==> src/rtl/fpi_issue_ctrl.sv <==
// FP issue control: decodes OP-FP, tracks in-flight destinations and reserves the single writeback port.
// Optional FPI_WB_BYPASS_EN: a register being written back this cycle counts as not pending.
module fpi_issue_ctrl #(
    parameter int REG_W    = 5,
    parameter int LAT_ADD  = 3,
    parameter int LAT_MUL  = 4,
    parameter int LAT_DIV  = 12,
    parameter int LAT_SQRT = 16,
    parameter int MAX_LAT  = 31
) (
    input  logic             clk,
    input  logic             rst,
    input  logic             in_valid,
    output logic             in_ready,
    input  logic [6:0]       op,
    input  logic [6:0]       funct7,
    input  logic [REG_W-1:0] rs1,
    input  logic [REG_W-1:0] rs2,
    input  logic [REG_W-1:0] rd,
    output logic             illegal,
    output logic             fpu_start,
    output logic [3:0]       fpu_cont,
    output logic [REG_W-1:0] fpu_rd,
    output logic             divsqrt_busy,
    output logic             wb_valid,
    output logic [REG_W-1:0] wb_rd
);
    localparam int NREG  = 2**REG_W;
    localparam int CNT_W = $clog2(MAX_LAT + 1);

    typedef enum logic { DS_IDLE, DS_BUSY } ds_state_e;

    ds_state_e                       ds_state_q, ds_state_d;
    logic [CNT_W-1:0]                cnt_q, cnt_d;
    logic [NREG-1:0]                 pending_q, pending_d;
    logic [MAX_LAT:1]                resv_vld_q, resv_vld_d;
    logic [MAX_LAT:1][REG_W-1:0]     resv_rd_q, resv_rd_d;
    logic                            wb_valid_q, wb_valid_d;
    logic [REG_W-1:0]                wb_rd_q, wb_rd_d;
    logic                            illegal_q, illegal_d;
    logic                            fpu_start_q, fpu_start_d;
    logic [3:0]                      fpu_cont_q, fpu_cont_d;
    logic [REG_W-1:0]                fpu_rd_q, fpu_rd_d;

    logic            is_fp, legal, is_ds, uses_rs2, slot_busy, ds_free, hazard, issue;
    logic [3:0]      cont;
    int              lat;
    logic [NREG-1:0] pend_vis;
    logic            unused_fmt;

    assign unused_fmt = ^funct7[1:0];

    always_comb begin
        is_fp    = (op == 7'b1010011);
        legal    = 1'b1;
        is_ds    = 1'b0;
        uses_rs2 = 1'b1;
        cont     = 4'b0000;
        lat      = LAT_ADD;
        case (funct7[6:2])
            5'b00000: cont = 4'b1000;
            5'b00001: cont = 4'b1001;
            5'b00010: begin cont = 4'b1010; lat = LAT_MUL; end
            5'b00011: begin cont = 4'b1011; lat = LAT_DIV; is_ds = 1'b1; end
            5'b01011: begin cont = 4'b1100; lat = LAT_SQRT; is_ds = 1'b1; uses_rs2 = 1'b0; end
            default:  legal = 1'b0;
        endcase

        pend_vis = pending_q;
`ifdef FPI_WB_BYPASS_EN
        if (wb_valid_q) pend_vis[wb_rd_q] = 1'b0;
`endif

        // The slot that becomes cycle T+L next cycle is the one currently at resv[L].
        slot_busy = 1'b0;
        for (int i = 1; i <= MAX_LAT; i++) begin
            if (i == lat && resv_vld_q[i]) slot_busy = 1'b1;
        end

        // The unit frees up in the cycle its result writes back, so a follow-on may issue then.
        ds_free = (ds_state_q == DS_IDLE) || (cnt_q == '0);
        hazard  = pend_vis[rs1] || (uses_rs2 && pend_vis[rs2]) || pend_vis[rd] ||
                  slot_busy || (is_ds && !ds_free);

        in_ready = !(in_valid && is_fp && legal && hazard);
        issue    = in_valid && is_fp && legal && !hazard;

        illegal_d   = in_valid && is_fp && !legal;
        fpu_start_d = issue;
        fpu_cont_d  = issue ? cont : 4'b0000;
        fpu_rd_d    = issue ? rd : '0;

        for (int i = 1; i < MAX_LAT; i++) begin
            resv_vld_d[i] = resv_vld_q[i+1];
            resv_rd_d[i]  = resv_rd_q[i+1];
        end
        resv_vld_d[MAX_LAT] = 1'b0;
        resv_rd_d[MAX_LAT]  = '0;
        if (issue) begin
            for (int i = 1; i < MAX_LAT; i++) begin
                if (i == lat - 1) begin
                    resv_vld_d[i] = 1'b1;
                    resv_rd_d[i]  = rd;
                end
            end
        end

        wb_valid_d = resv_vld_q[1] || (issue && lat == 1);
        wb_rd_d    = (issue && lat == 1) ? rd : resv_rd_q[1];

        // Clear first so a same-cycle set of the same register wins.
        pending_d = pending_q;
        if (wb_valid_q) pending_d[wb_rd_q] = 1'b0;
        if (issue)      pending_d[rd]      = 1'b1;

        ds_state_d = ds_state_q;
        cnt_d      = cnt_q;
        if (issue && is_ds) begin
            ds_state_d = DS_BUSY;
            cnt_d      = CNT_W'(lat - 1);
        end else if (ds_state_q == DS_BUSY) begin
            if (cnt_q == '0) ds_state_d = DS_IDLE;
            else             cnt_d      = cnt_q - 1'b1;
        end
    end

    always_ff @(posedge clk or posedge rst) begin
        if (rst) begin
            ds_state_q  <= DS_IDLE;
            cnt_q       <= '0;
            pending_q   <= '0;
            resv_vld_q  <= '0;
            resv_rd_q   <= '0;
            wb_valid_q  <= 1'b0;
            wb_rd_q     <= '0;
            illegal_q   <= 1'b0;
            fpu_start_q <= 1'b0;
            fpu_cont_q  <= 4'b0000;
            fpu_rd_q    <= '0;
        end else begin
            ds_state_q  <= ds_state_d;
            cnt_q       <= cnt_d;
            pending_q   <= pending_d;
            resv_vld_q  <= resv_vld_d;
            resv_rd_q   <= resv_rd_d;
            wb_valid_q  <= wb_valid_d;
            wb_rd_q     <= wb_rd_d;
            illegal_q   <= illegal_d;
            fpu_start_q <= fpu_start_d;
            fpu_cont_q  <= fpu_cont_d;
            fpu_rd_q    <= fpu_rd_d;
        end
    end

    assign illegal      = illegal_q;
    assign fpu_start    = fpu_start_q;
    assign fpu_cont     = fpu_cont_q;
    assign fpu_rd       = fpu_rd_q;
    assign divsqrt_busy = (ds_state_q == DS_BUSY);
    assign wb_valid     = wb_valid_q;
    assign wb_rd        = wb_rd_q;
endmodule
==> config.mk <==
export PLATFORM = ihp-sg13g2
export DESIGN_NAME = fpi_issue_ctrl
export DESIGN_NICKNAME = d
export VERILOG_FILES = /design/src/rtl/fpi_issue_ctrl.sv
export SDC_FILE = /design/constraint.sdc
export NUM_CORES = 1
export LEC_CHECK = 0
export CAP_MARGIN = 10
export CORE_AREA = 22 22 164 167
export DETAILED_ROUTE_END_ITERATION = 10
export DIE_AREA = 0 0 186 189
export DONT_BUFFER_PORTS = 1
export PLACE_DENSITY = 0.85
export SYNTH_ARGS = -nofsm -noshare
export SYNTH_HDL_FRONTEND = slang
export SYNTH_SLANG_ARGS = --single-unit
==> constraint.sdc <==
create_clock -name clk -period 3.38 [get_ports clk]
set_input_delay 0.338 -clock clk [delete_from_list [all_inputs] [get_ports clk]]
set_output_delay 0.338 -clock clk [all_outputs]
set_load 0.01 [all_outputs]
==> run_results.csv, run 1 <==
group,metric,value,unit
floorplan,ios,51,
pwr,p_per_area,356.7,nW/µm²
finish,n_antenna_cell,0,
finish,fillCellCount,912,
floorplan,start_util,53.54,%
routing,routed_via_density,7.821,
yosys,syn_nets,476,
sta,min_period,2.260,ns
worst_setup_path,worstPathCellList,"or3_1 > o21ai_1 > o21ai_1 > nor3_2 > and4_1 > nand2_2 > buf_1 > nand2_1",
routing,avgRoutedWirePerCell,39.09,µm
clocking,post-cts-setup-buffers,0,
worst_setup_path,cpMostUsedCell,"o21ai_1",
clocking,cts_tree,"done",
yosys,syn_avg_cell_area,24.53,µm²
sta,skew,0.005840,ns
finish,synthToLayoutAreaGrowth,12.00,%
sta,grt_setup_unrepaired,"false",
clocking,clk_latency,0.36,ns
worst_setup_path,critPathKind,"register to output port",
yosys,synthesis.instances,444,
global_route,grt_max_degree,17,
worst_setup_path,required,3.04,ns
global_route,grt_pass1_vias,3893,
floorplan,die_height,189,µm
worst_setup_path,ff2ff_setup_slack,1.14,ns
run_status,violations,"max-fanout violations",
yosys,yosys_register_bits,144,
clocking,root_buffer,"buf_8",
floorplan,core,20340,µm²
global_route,grt_util_all_layers,7.720,%
clocking,post_cts_resized,0,
clocking,clock_path_buffers,3,
floorplan,taps,0,
routing,drc_errors,0,
routing,wirelength,19660,µm
sta,max_slew.worst_pin.slew,0.6868,ns
clocking,cts_sinks,144,
routing,antenna_violating_nets_post_route,0,
worst_setup_path,reg2reg_depth,7,
yosys,ys_seq_area_share,64.78,%
worst_setup_path,cp_num_buf_inv,1,
clocking,htree_levels,5,
floorplan,fp.dieW,186,µm
routing,dr_wl_metal3,8141,µm
run_status,status,"complete, but fails checks",
sta,relSlewSlack,72.61,%
worst_setup_path,crit_fanout,7,
sta,timing_hold_violations_final,0,
clocking,cts.clk_slew.worst_paths,0.02,ns
sta,min_period_over_period,66.87,%
floorplan,row_count,38,
routing,wl_metal2,10280,µm
hold_path,worst_hold_path_type,"primary input to register",
worst_setup_path,timing.rr.start,"cnt_q[1]",
worst_setup_path,critPathArrivalTime,1.92,ns
sta,drv_fanout,1,
hold_path,hold_start,"rd[3]",
worst_setup_path,path_delay_family,"simple AND/OR/NAND/NOR gates",
global_route,grt_pass1_wl,30010,µm
sta,fin_worst_hold_slack,0.1095,ns
place,gp_congestion,0.4922,
routing,wl_metal4,1241,µm
global_route,antenna_found_initial,0,
routing,drt_pass1_iterations,5,
sta,tns,0,ns
clocking,numCtsBuffers,49,
place,hpwl,12920,µm
worst_setup_path,reg2reg_to,"pend_vis[18]",
finish,drive_gt1_share,13.52,%
routing,first_iter_violations,265,
place,io_buffers,0,
sta,report.final.setup_viol,0,
pwr,leakage,0.6133,µW
yosys,synth_cell_types,36,
yosys,yosysWarnings,1,
finish,final_nets,521,
floorplan,die_area,35150,µm²
global_route,overflow,0,
hold_path,min_to,"resv_rd_q[8]",
pwr,ir_drop,0.004838,V
yosys,synth_area,10890,µm²
clocking,cts_hold_buffers,0,
worst_setup_path,cp-end-kind,"output port",
job,maxCapViolCount,0,
worst_setup_path,slowest_stage,"o21ai_1",
routing,vias,3934,
sta,fmax,0.4424,GHz
hold_path,hold_depth,1,
worst_setup_path,cpPeakStageDelay,0.30,ns
worst_setup_path,critPathLaunchType,"register",
sta,drv_slew,0,
[power by group]
part           internal [µW]  switching, µW  total [µW]
combinational           37.1           43.8        80.9
clock                   1420            606        2020
sequential              2250         0.0531        2250
[cells in the final DEF, fill, tap and decap left out, drive strengths merged]
cell and instances:
dfrbpq 144, buf 77, o21ai 72, inv 32
nand2 26, mux2 24, mux4 22, nor2 15
nor3 15, nand2b 14, nand4 10, nor4 10
nand3 9, nor2b 6, a21oi 6, or2 6
and4 3, nand3b 3, or3 2, or4 2
a22oi 1, a221oi 1, and3 1, xnor2 1
xor2 1
[layer usage]
layer	vias to the layer above	part of all wire [%]	global-route usage (%)
Metal2	1876	52	20.09
Metal1	1837	-	-
Metal5	-	0.010	0
Metal3	217	41	11.51
Metal4	4	6.3	0.1905
[sequential cells by signal (all words and copies together) (netlist names)]
| register | count |
|---|---|
| resv_rd_q | 75 |
| fpu_cont | 4 |
| divsqrt_busy | 1 |
| resv_vld_q | 15 |
| wb_rd | 5 |
| pend_vis | 32 |
| fpu_rd | 5 |
| cnt_q | 5 |
| wb_valid | 1 |
| illegal | 1 |
[kinds of logic (layout without fill, tap and decap cells)]
logic type      after synthesis  in the layout  synth area share (%)
simple gates                122            122                 11.15
flops                       144            144                 64.78
xor+xnor                      2              2                0.2666
buf+inv                      50            109                 5.332
mux                          46             46                 11.70
compound gates               80             80                 6.781
[synth_stat cells (all sizes together)]
master	instances	area share (%)
nand2b	14	1.2
nand4	10	1.0
nand3b	3	0.35
xor2	1	0.13
a22oi	1	0.10
and3	1	0.12
mux4	22	7.7
nand2	26	1.8
nor2b	6	0.50
nand3	9	0.75
a21oi	6	0.55
buf	34	4.5
dfrbpq	144	65
or4	2	0.27
o21ai	72	6.0
nor3	15	1.9
or3	2	0.23
and4	3	0.40
nor4	10	1.1
a221oi	1	0.13
mux2	24	4.0
or2	6	0.52
nor2	15	1.0
inv	16	0.85
xnor2	1	0.13
[stage by stage]
stage / instances / total power, µW / setup slack, ns / util (%) / cell area, µm²
after floorplan: 444 / 2363 / 0.3781 / - / 10890
after global placement: 438 / 2342 / 1.238 / 52.14 / 10610
after detailed placement: 438 / 2344 / 1.162 / 52.14 / 10610
after CTS: 503 / 4360 / 1.114 / 59.96 / 12200
after global routing: 503 / 4446 / 0.9201 / 59.96 / 12200
final: 503 / 4350 / 1.120 / 59.96 / 12200
[worst register-to-register path: stages (launching register included)]
cell      delay [ns]
dfrbpq_1        0.20
or3_1           0.17
o21ai_1         0.30
o21ai_1         0.14
nor3_2          0.10
and4_1          0.28
nand4_1         0.61
o21ai_1         0.27
[area by class of cell]
class	count	area, µm²	share of cell area [%]
multi-input combinational	250	3255	26.69
clock buffer	49	1504	12.33
inverter	16	92.53	0.7587
clock inverter	16	87.09	0.7141
timing repair buffer	28	203.2	1.666
sequential	144	7054	57.84
[worst max path at each step]
stage	slack, ns	endpoint	cells past startpoint	from
floorplan	0.38	cnt_q[0]	1	rst
global placement	1.24	pend_vis[25]	8	funct7[6]
detailed placement	1.16	pend_vis[6]	8	funct7[6]
CTS	1.11	in_ready	8	cnt_q[0]
global route	0.92	pend_vis[18]	7	cnt_q[0]
finish	1.12	in_ready	8	cnt_q[1]
Note: power is estimated with default switching activity, not from simulation.
==> run 2, diff against run 1 <==
==> config.mk (replaced) <==
export PLATFORM = ihp-sg13g2
export DESIGN_NAME = fpi_issue_ctrl
export DESIGN_NICKNAME = d
export VERILOG_FILES = /design/src/rtl/fpi_issue_ctrl.sv
export SDC_FILE = /design/constraint.sdc
export NUM_CORES = 1
export LEC_CHECK = 0
export ABC_AREA = 1
export CAP_MARGIN = 10
export CORE_AREA = 22 22 173 176
export DETAILED_ROUTE_END_ITERATION = 10
export DIE_AREA = 0 0 195 198
export DONT_BUFFER_PORTS = 1
export PLACE_DENSITY = 0.83
export SYNTH_ARGS = -nofsm -noshare
export SYNTH_HDL_FRONTEND = slang
export SYNTH_SLANG_ARGS = --single-unit
==> constraint.sdc (replaced) <==
create_clock -name clk -period 1.9 [get_ports clk]
set_input_delay 0.19 -clock clk [delete_from_list [all_inputs] [get_ports clk]]
set_output_delay 0.19 -clock clk [all_outputs]
set_load 0.01 [all_outputs]
==> run 2 against run 1 <==
Compared with the run above:
- the run still ends with max-fanout violations unresolved
- cell count up 49%
- non-clock buffer count up 39
- sequential share of layout area down 4.1 points
- power up 83%
- setup slack worse by 0.99 ns
- global-route usage down 0.10 points
- sequential power up 81%
- die area up 9.8%
==> run_results.csv, run 2 <==
group,metric,value,unit
finish,layout_common_cells,"144 x dfrbpq_1, 143 x nand2_1, 82 x o21ai_1, 81 x nand3_1, 61 x inv_1",
yosys,synth_area,11420,µm²
floorplan,fp.dieW,195,µm
sta,relSlewSlack,79.17,%
yosys,synth_most_common_cell,"dfrbpq_1",
yosys,yosys.area.top_type,"dfrbpq_1",
yosys,ys_top_cells_by_area,"dfrbpq_1 62%, nand2_1 9.1%, o21ai_1 6.5%",
routing,vias,4909,
yosys,synth_top_cell_area_share,61.76,%
routing,routed_via_density,6.554,
sta,drv_fanout,1,
worst_setup_path,cp-end-kind,"register",
yosys,synth-compound-area-share,7.244,%
sta,skew,0.01962,ns
floorplan,start_util,50.12,%
sta,grt_setup_unrepaired,"false",
routing,wirelength,21850,µm
pwr,ir_drop,0.007814,V
yosys,synthSimpleGateAreaFrac,23.83,%
finish,synthToLayoutAreaGrowth,14.98,%
worst_setup_path,critPathKind,"primary input to register",
global_route,antenna_found_initial,0,
sta,tns,0,ns
clocking,numCtsBuffers,49,
clocking,cts_sinks,144,
routing,avgRoutedWirePerCell,29.17,µm
yosys,synthMuxAreaShare,0,%
sta,drv_slew,0,
clocking,root_buffer,"buf_8",
yosys,synthXorXnorAreaFrac,0,%
yosys,syn_avg_cell_area,17.63,µm²
floorplan,taps,0,
routing,drt_pass1_iterations,4,
place,gp_congestion,0.5145,
worst_setup_path,critPathLaunchType,"primary input",
floorplan,die_area,38610,µm²
global_route,grt_util_all_layers,7.617,%
job,maxCapViolCount,0,
worst_setup_path,critPathArrivalTime,1.99,ns
sta,min_period,1.767,ns
worst_setup_path,required,2.12,ns
sta,timing_hold_violations_final,0,
clocking,htree_levels,5,
place,dp_cells,669,
yosys,yosys_register_bits,144,
finish,n_antenna_cell,0,
sta,fmax,0.5659,GHz
yosys,synth_comb_area_leader,"simple AND/OR/NAND/NOR gates",
yosys,ys.flop_type,"dfrbpq_1",
clocking,cts_tree,"done",
clocking,cts.clk_slew.worst_paths,0.03,ns
global_route,grt_pass1_wl,33530,µm
hold_path,worst_hold_path_type,"primary input to register",
yosys,yosysWarnings,1,
sta,report.final.setup_viol,0,
run_status,violations,"max-fanout violations",
pwr,p_per_area,605.5,nW/µm²
sta,max_slew.worst_pin.slew,0.5222,ns
yosys,syn_nets,680,
routing,antenna_violating_nets_post_route,0,
run_status,status,"complete, but fails checks",
finish,regMostFlops,"resv_rd_q",
place,io_buffers,0,
clocking,clk_latency,0.37,ns
global_route,grt_max_degree,20,
finish,drive_gt1_share,13.08,%
floorplan,row_count,40,
yosys,synth_common_cells,"144 x dfrbpq_1, 143 x nand2_1, 82 x o21ai_1",
finish,final_nets,767,
floorplan,die_height,198,µm
yosys,synthesis.instances,648,
worst_setup_path,crit_fanout,8,
global_route,grt_pass1_vias,4657,
floorplan,core,22790,µm²
sta,min_period_over_period,93.01,%
global_route,overflow,0,
routing,drc_errors,0,
yosys,synth_cell_types,23,
finish,final_common_cell,"dfrbpq_1",
place,hpwl,15360,µm
floorplan,ios,51,
finish,largest_reg_flops,75,
clocking,clock_path_buffers,3,
yosys,ys_seq_area_share,61.76,%
pwr,leakage,0.7022,µW
routing,first_iter_violations,417,
finish,stdcell_count,749,
## run 2: final timing paths
kind                       cells after the start       endpoint  slack [ns]           from
setup reg to reg                              13   pend_vis[25]        0.15   pend_vis[21]
min in group asynchronous                      2  resv_rd_q[11]        0.15            rst
max in group asynchronous                      4      fpu_rd[2]        1.24            rst
hold reg to reg                                0  resv_rd_q[19]        0.18  resv_rd_q[24]
hold / removal                                 3   pend_vis[21]        0.01          rd[3]
setup / recovery                              10   pend_vis[25]        0.13      funct7[4]
## run 2: layer usage
| metal | global-route usage [%] | vias up | routed length (µm) |
|---|---|---|---|
| Metal4 | 0.4185 | 2 | 1459 |
| Metal2 | 20.16 | 2245 | 11490 |
| Metal3 | 11.07 | 239 | 8887 |
| Metal1 | - | 2423 | - |
| Metal5 | 0 | - | 6 |
## run 2: worst max-delay path: stages
cell	delay, ns
dlygate4sd3_1	0.37
nor3_2	0.09
dlygate4sd3_1	0.40
inv_1	0.05
nand2_1	0.07
nor2b_2	0.16
nand3_1	0.17
buf_2	0.17
buf_1	0.17
o21ai_1	0.14
## run 2: area by class of cell
class | count | area (µm²)
clock buffers | 49 | 1504
clock inverters | 16 | 87.09
fillers | 1143 | 9656
inverters | 57 | 342.9
multi-input cells | 416 | 3553
flip-flops and latches | 144 | 7054
repair buffers | 67 | 591.5
## run 2: cell families (layout without fill, tap and decap cells)
family	after synthesis	after routing
AOI/OAI and AO/OA	91	91
buffers and inverters	88	189
DFF	144	144
and+or+nand+nor	325	325
## run 2: where the power goes
part / internal (µW) / switching [µW] / total (µW)
clock: 2520 / 1090 / 3610
combinational: 94.6 / 169 / 263
sequential: 4060 / 19.1 / 4080
total: 6670 / 1280 / 7950
## run 2: timing repair
item                                    4_1_cts  5_1_grt
hold buffers                                 10        0
resized for setup                             0        4
setup buffers                                 0        5
hold endpoints to repair                      8        0
endpoints found under the setup margin        0       12
## run 2: metrics by stage
step	power [µW]	utilization, %	area [µm²]	hold WS (ns)	setup slack (ns)
6_report	7952	57.63	13130	0.009550	0.1328
5_1_grt	8147	57.63	13130	0.009918	0.01214
4_1_cts	7956	57.43	13090	0.003520	0.08694
3_5_place_dp	4358	49.73	11330	0.1842	0.04947
3_3_place_gp	4342	49.73	11330	0.1837	0.1046
2_1_floorplan	4328	-	11420	0.1836	0.2479
==> run 3, diff against run 2 <==
--- a/config.mk
+++ b/config.mk
@@ -7,11 +7,11 @@
 export LEC_CHECK = 0
 export ABC_AREA = 1
 export CAP_MARGIN = 10
-export CORE_AREA = 22 22 173 176
+export CORE_AREA = 22 22 168 171
 export DETAILED_ROUTE_END_ITERATION = 10
-export DIE_AREA = 0 0 195 198
+export DIE_AREA = 0 0 190 193
 export DONT_BUFFER_PORTS = 1
-export PLACE_DENSITY = 0.83
+export PLACE_DENSITY = 0.84
 export SYNTH_ARGS = -nofsm -noshare
 export SYNTH_HDL_FRONTEND = slang
 export SYNTH_SLANG_ARGS = --single-unit
==> constraint.sdc (replaced) <==
create_clock -name clk -period 1.8 [get_ports clk]
set_input_delay 0.18 -clock clk [delete_from_list [all_inputs] [get_ports clk]]
set_output_delay 0.18 -clock clk [all_outputs]
set_load 0.01 [all_outputs]
==> run 3 against run 2 <==
Compared with the run above:
- the flow still finishes with violations (max-fanout violations)
- highest routed layer unchanged
- combinational power rose by 13%
- critical path type is now primary input to output port
- clock skew fell by 0.0099 ns
- first-iteration DRC count rose by 6.2%
- global-route usage rose by 0.91 points
- final area rose by 1.1%
- critical endpoint is now in_ready
- setup slack got worse by 0.026 ns
- sequential cell count did not move
- cell count rose by 0.80%
- clock power rose by 6.1%
- critical path depth rose by 2
==> run_results.csv, run 3 (synthesized netlist as in run 2, its figures left out) <==
group,metric,value,unit
worst_setup_path,critPathArrivalTime,1.51,ns
worst_setup_path,cpMostUsedCell,"nand2_1",
clocking,htree_levels,5,
pwr,ir_drop,0.004982,V
place,hpwl,15260,µm
routing,first_iter_violations,443,
routing,top_layer,"Metal5",
worst_setup_path,crit_fanout,8,
sta,max_slew.worst_pin.slew,0.5063,ns
routing,drt_pass1_iterations,5,
routing,wl_metal2,12040,µm
floorplan,ios,51,
sta,skew,0.009769,ns
sta,drv_fanout,1,
clocking,root_buffer,"buf_8",
worst_setup_path,reg2reg_to,"pend_vis[11]",
floorplan,die_height,193,µm
routing,avgRoutedWirePerCell,30.17,µm
clocking,cts_sinks,144,
run_status,status,"complete, but fails checks",
finish,synthToLayoutAreaGrowth,16.19,%
sta,timing_hold_violations_final,0,
global_route,grt_pass1_vias,4921,
worst_setup_path,slowest_stage,"dlygate4sd3_1",
finish,drive_gt1_share,14.44,%
floorplan,die_area,36670,µm²
sta,fin_worst_hold_slack,0.009328,ns
worst_setup_path,cp-end-kind,"output port",
global_route,antenna_found_initial,0,
worst_setup_path,ff2ff_setup_slack,0.15,ns
worst_setup_path,reg2reg_depth,13,
routing,routed_via_density,6.605,
routing,dr_wl_metal3,8881,µm
routing,wirelength,22780,µm
floorplan,row_count,39,
clocking,clk_latency,0.37,ns
floorplan,start_util,53.10,%
sta,min_period,1.693,ns
floorplan,fp.dieW,190,µm
finish,fillCellCount,1030,
finish,regMostFlops,"resv_rd_q",
global_route,grt_max_degree,20,
place,gp_congestion,0.5384,
worst_setup_path,cp-startpoint,"rd[2]",
finish,seq_area,7054,µm²
pwr,p_per_area,635.7,nW/µm²
floorplan,taps,0,
worst_setup_path,cp-endpoint,"in_ready",
worst_setup_path,cpPeakStageDelay,0.39,ns
clocking,clock_path_buffers,3,
worst_setup_path,critPathKind,"primary input to output port",
floorplan,core,21510,µm²
place,io_buffers,0,
finish,multi_input_area,3578,µm²
global_route,grt_pass1_wl,35190,µm
hold_path,worst_hold_path_type,"primary input to register",
finish,final_core_util,61.69,%
sta,fmax,0.5907,GHz
clocking,cts.clk_slew.worst_paths,0.02,ns
run_status,violations,"max-fanout violations",
routing,antenna_violating_nets_post_route,0,
global_route,grt_util_all_layers,8.531,%
clocking,numCtsBuffers,49,
clocking,cts_tree,"done",
global_route,overflow,0,
finish,n_antenna_cell,0,
routing,vias,4987,
routing,drc_errors,0,
finish,final_common_cell,"dfrbpq_1",
sta,min_period_over_period,94.06,%
finish,final_nets,773,
job,maxCapViolCount,0,
sta,drv_slew,0,
worst_setup_path,timing.rr.start,"cnt_q[1]",
worst_setup_path,required,1.62,ns
finish,layout_common_cells,"144 x dfrbpq_1, 141 x nand2_1, 82 x o21ai_1, 81 x nand3_1, 60 x inv_1",
worst_setup_path,worstPathCellList,"dlygate4sd3_1 > inv_2 > nor3_2 > nor2b_1 > nor2_1 > nand2_1 > nor2_1 > nand2_2 > nor3_2 > buf_1 > nand2_1 > nand2_1",
sta,report.final.setup_viol,0,
pwr,leakage,0.6183,µW
routing,wl_metal4,1853,µm
worst_setup_path,critPathLaunchType,"primary input",
sta,relSlewSlack,79.81,%
finish,largest_reg_flops,75,
-- run 3: cell count changes in the layout (fill, tap and decap cells not counted), moves of 2 or more --
| cell | delta |
|---|---|
| buf_4 | +4 |
| nor2_2 | +4 |
| nor2_1 | -4 |
| nand2_2 | +2 |
| dlygate4sd3_1 | +3 |
| nand2_1 | -2 |
| buf_1 | -2 |
-- run 3: routing by layer --
| metal | track usage, % | vias up |
|---|---|---|
| Metal1 | - | 2429 |
| Metal2 | 23.03 | 2283 |
| Metal3 | 11.98 | 273 |
| Metal4 | 0.6000 | 2 |
| Metal5 | 0 | - |
-- run 3: worst max-delay path, delay by kind of cell --
family        cells  cell delay, ns
simple gates      9            0.69
buf+inv           3            0.62
-- run 3: where the power goes --
part           internal, µW  switching [µW]  total (µW)
clock network          2660            1170        3830
registers              4290            21.8        4310
logic                   108             188         296
total                  7050            1380        8440
-- run 3: layout make-up --
cell class / count / area share (%)
Multi-Input combinational cell: 416 / 26.96
Sequential cell: 144 / 53.16
Clock buffer: 49 / 11.33
Timing Repair Buffer: 73 / 5.264
Inverter: 57 / 2.625
Clock inverter: 16 / 0.6563
-- run 3: how the worst min path moves through the flow --
stage	start	to	slack, ns	cells past startpoint
after floorplan	resv_rd_q[5]	resv_rd_q[0]	0.18	0
after global placement	resv_rd_q[7]	resv_rd_q[2]	0.18	0
after detailed placement	resv_rd_q[41]	resv_rd_q[36]	0.18	0
after CTS	rd[2]	fpu_rd[2]	0.002	2
after global routing	rd[3]	pend_vis[6]	0.02	3
final	rd[3]	pend_vis[6]	0.009	3
-- run 3: timing repair --
item                       CTS  global route
resized for setup            3            12
hold buffers                12             2
pin swaps                    0             4
setup endpoints to repair   16            39
setup buffers                1             4
hold endpoints to repair    12             2
-- run 3: per-stage QoR --
stage               std cells  area, µm²  power [µW]  TNS (ns)  worst slack [ns]
global placement          671      11360        4582         0           0.09096
CTS                       749      13170        8436         0          0.001078
finish                    755      13270        8436         0            0.1070
floorplan                 648      11420        4568         0            0.1579
global route              755      13270        8644  -0.01864          -0.01041
detailed placement        671      11360        4601  -0.01334          -0.01168
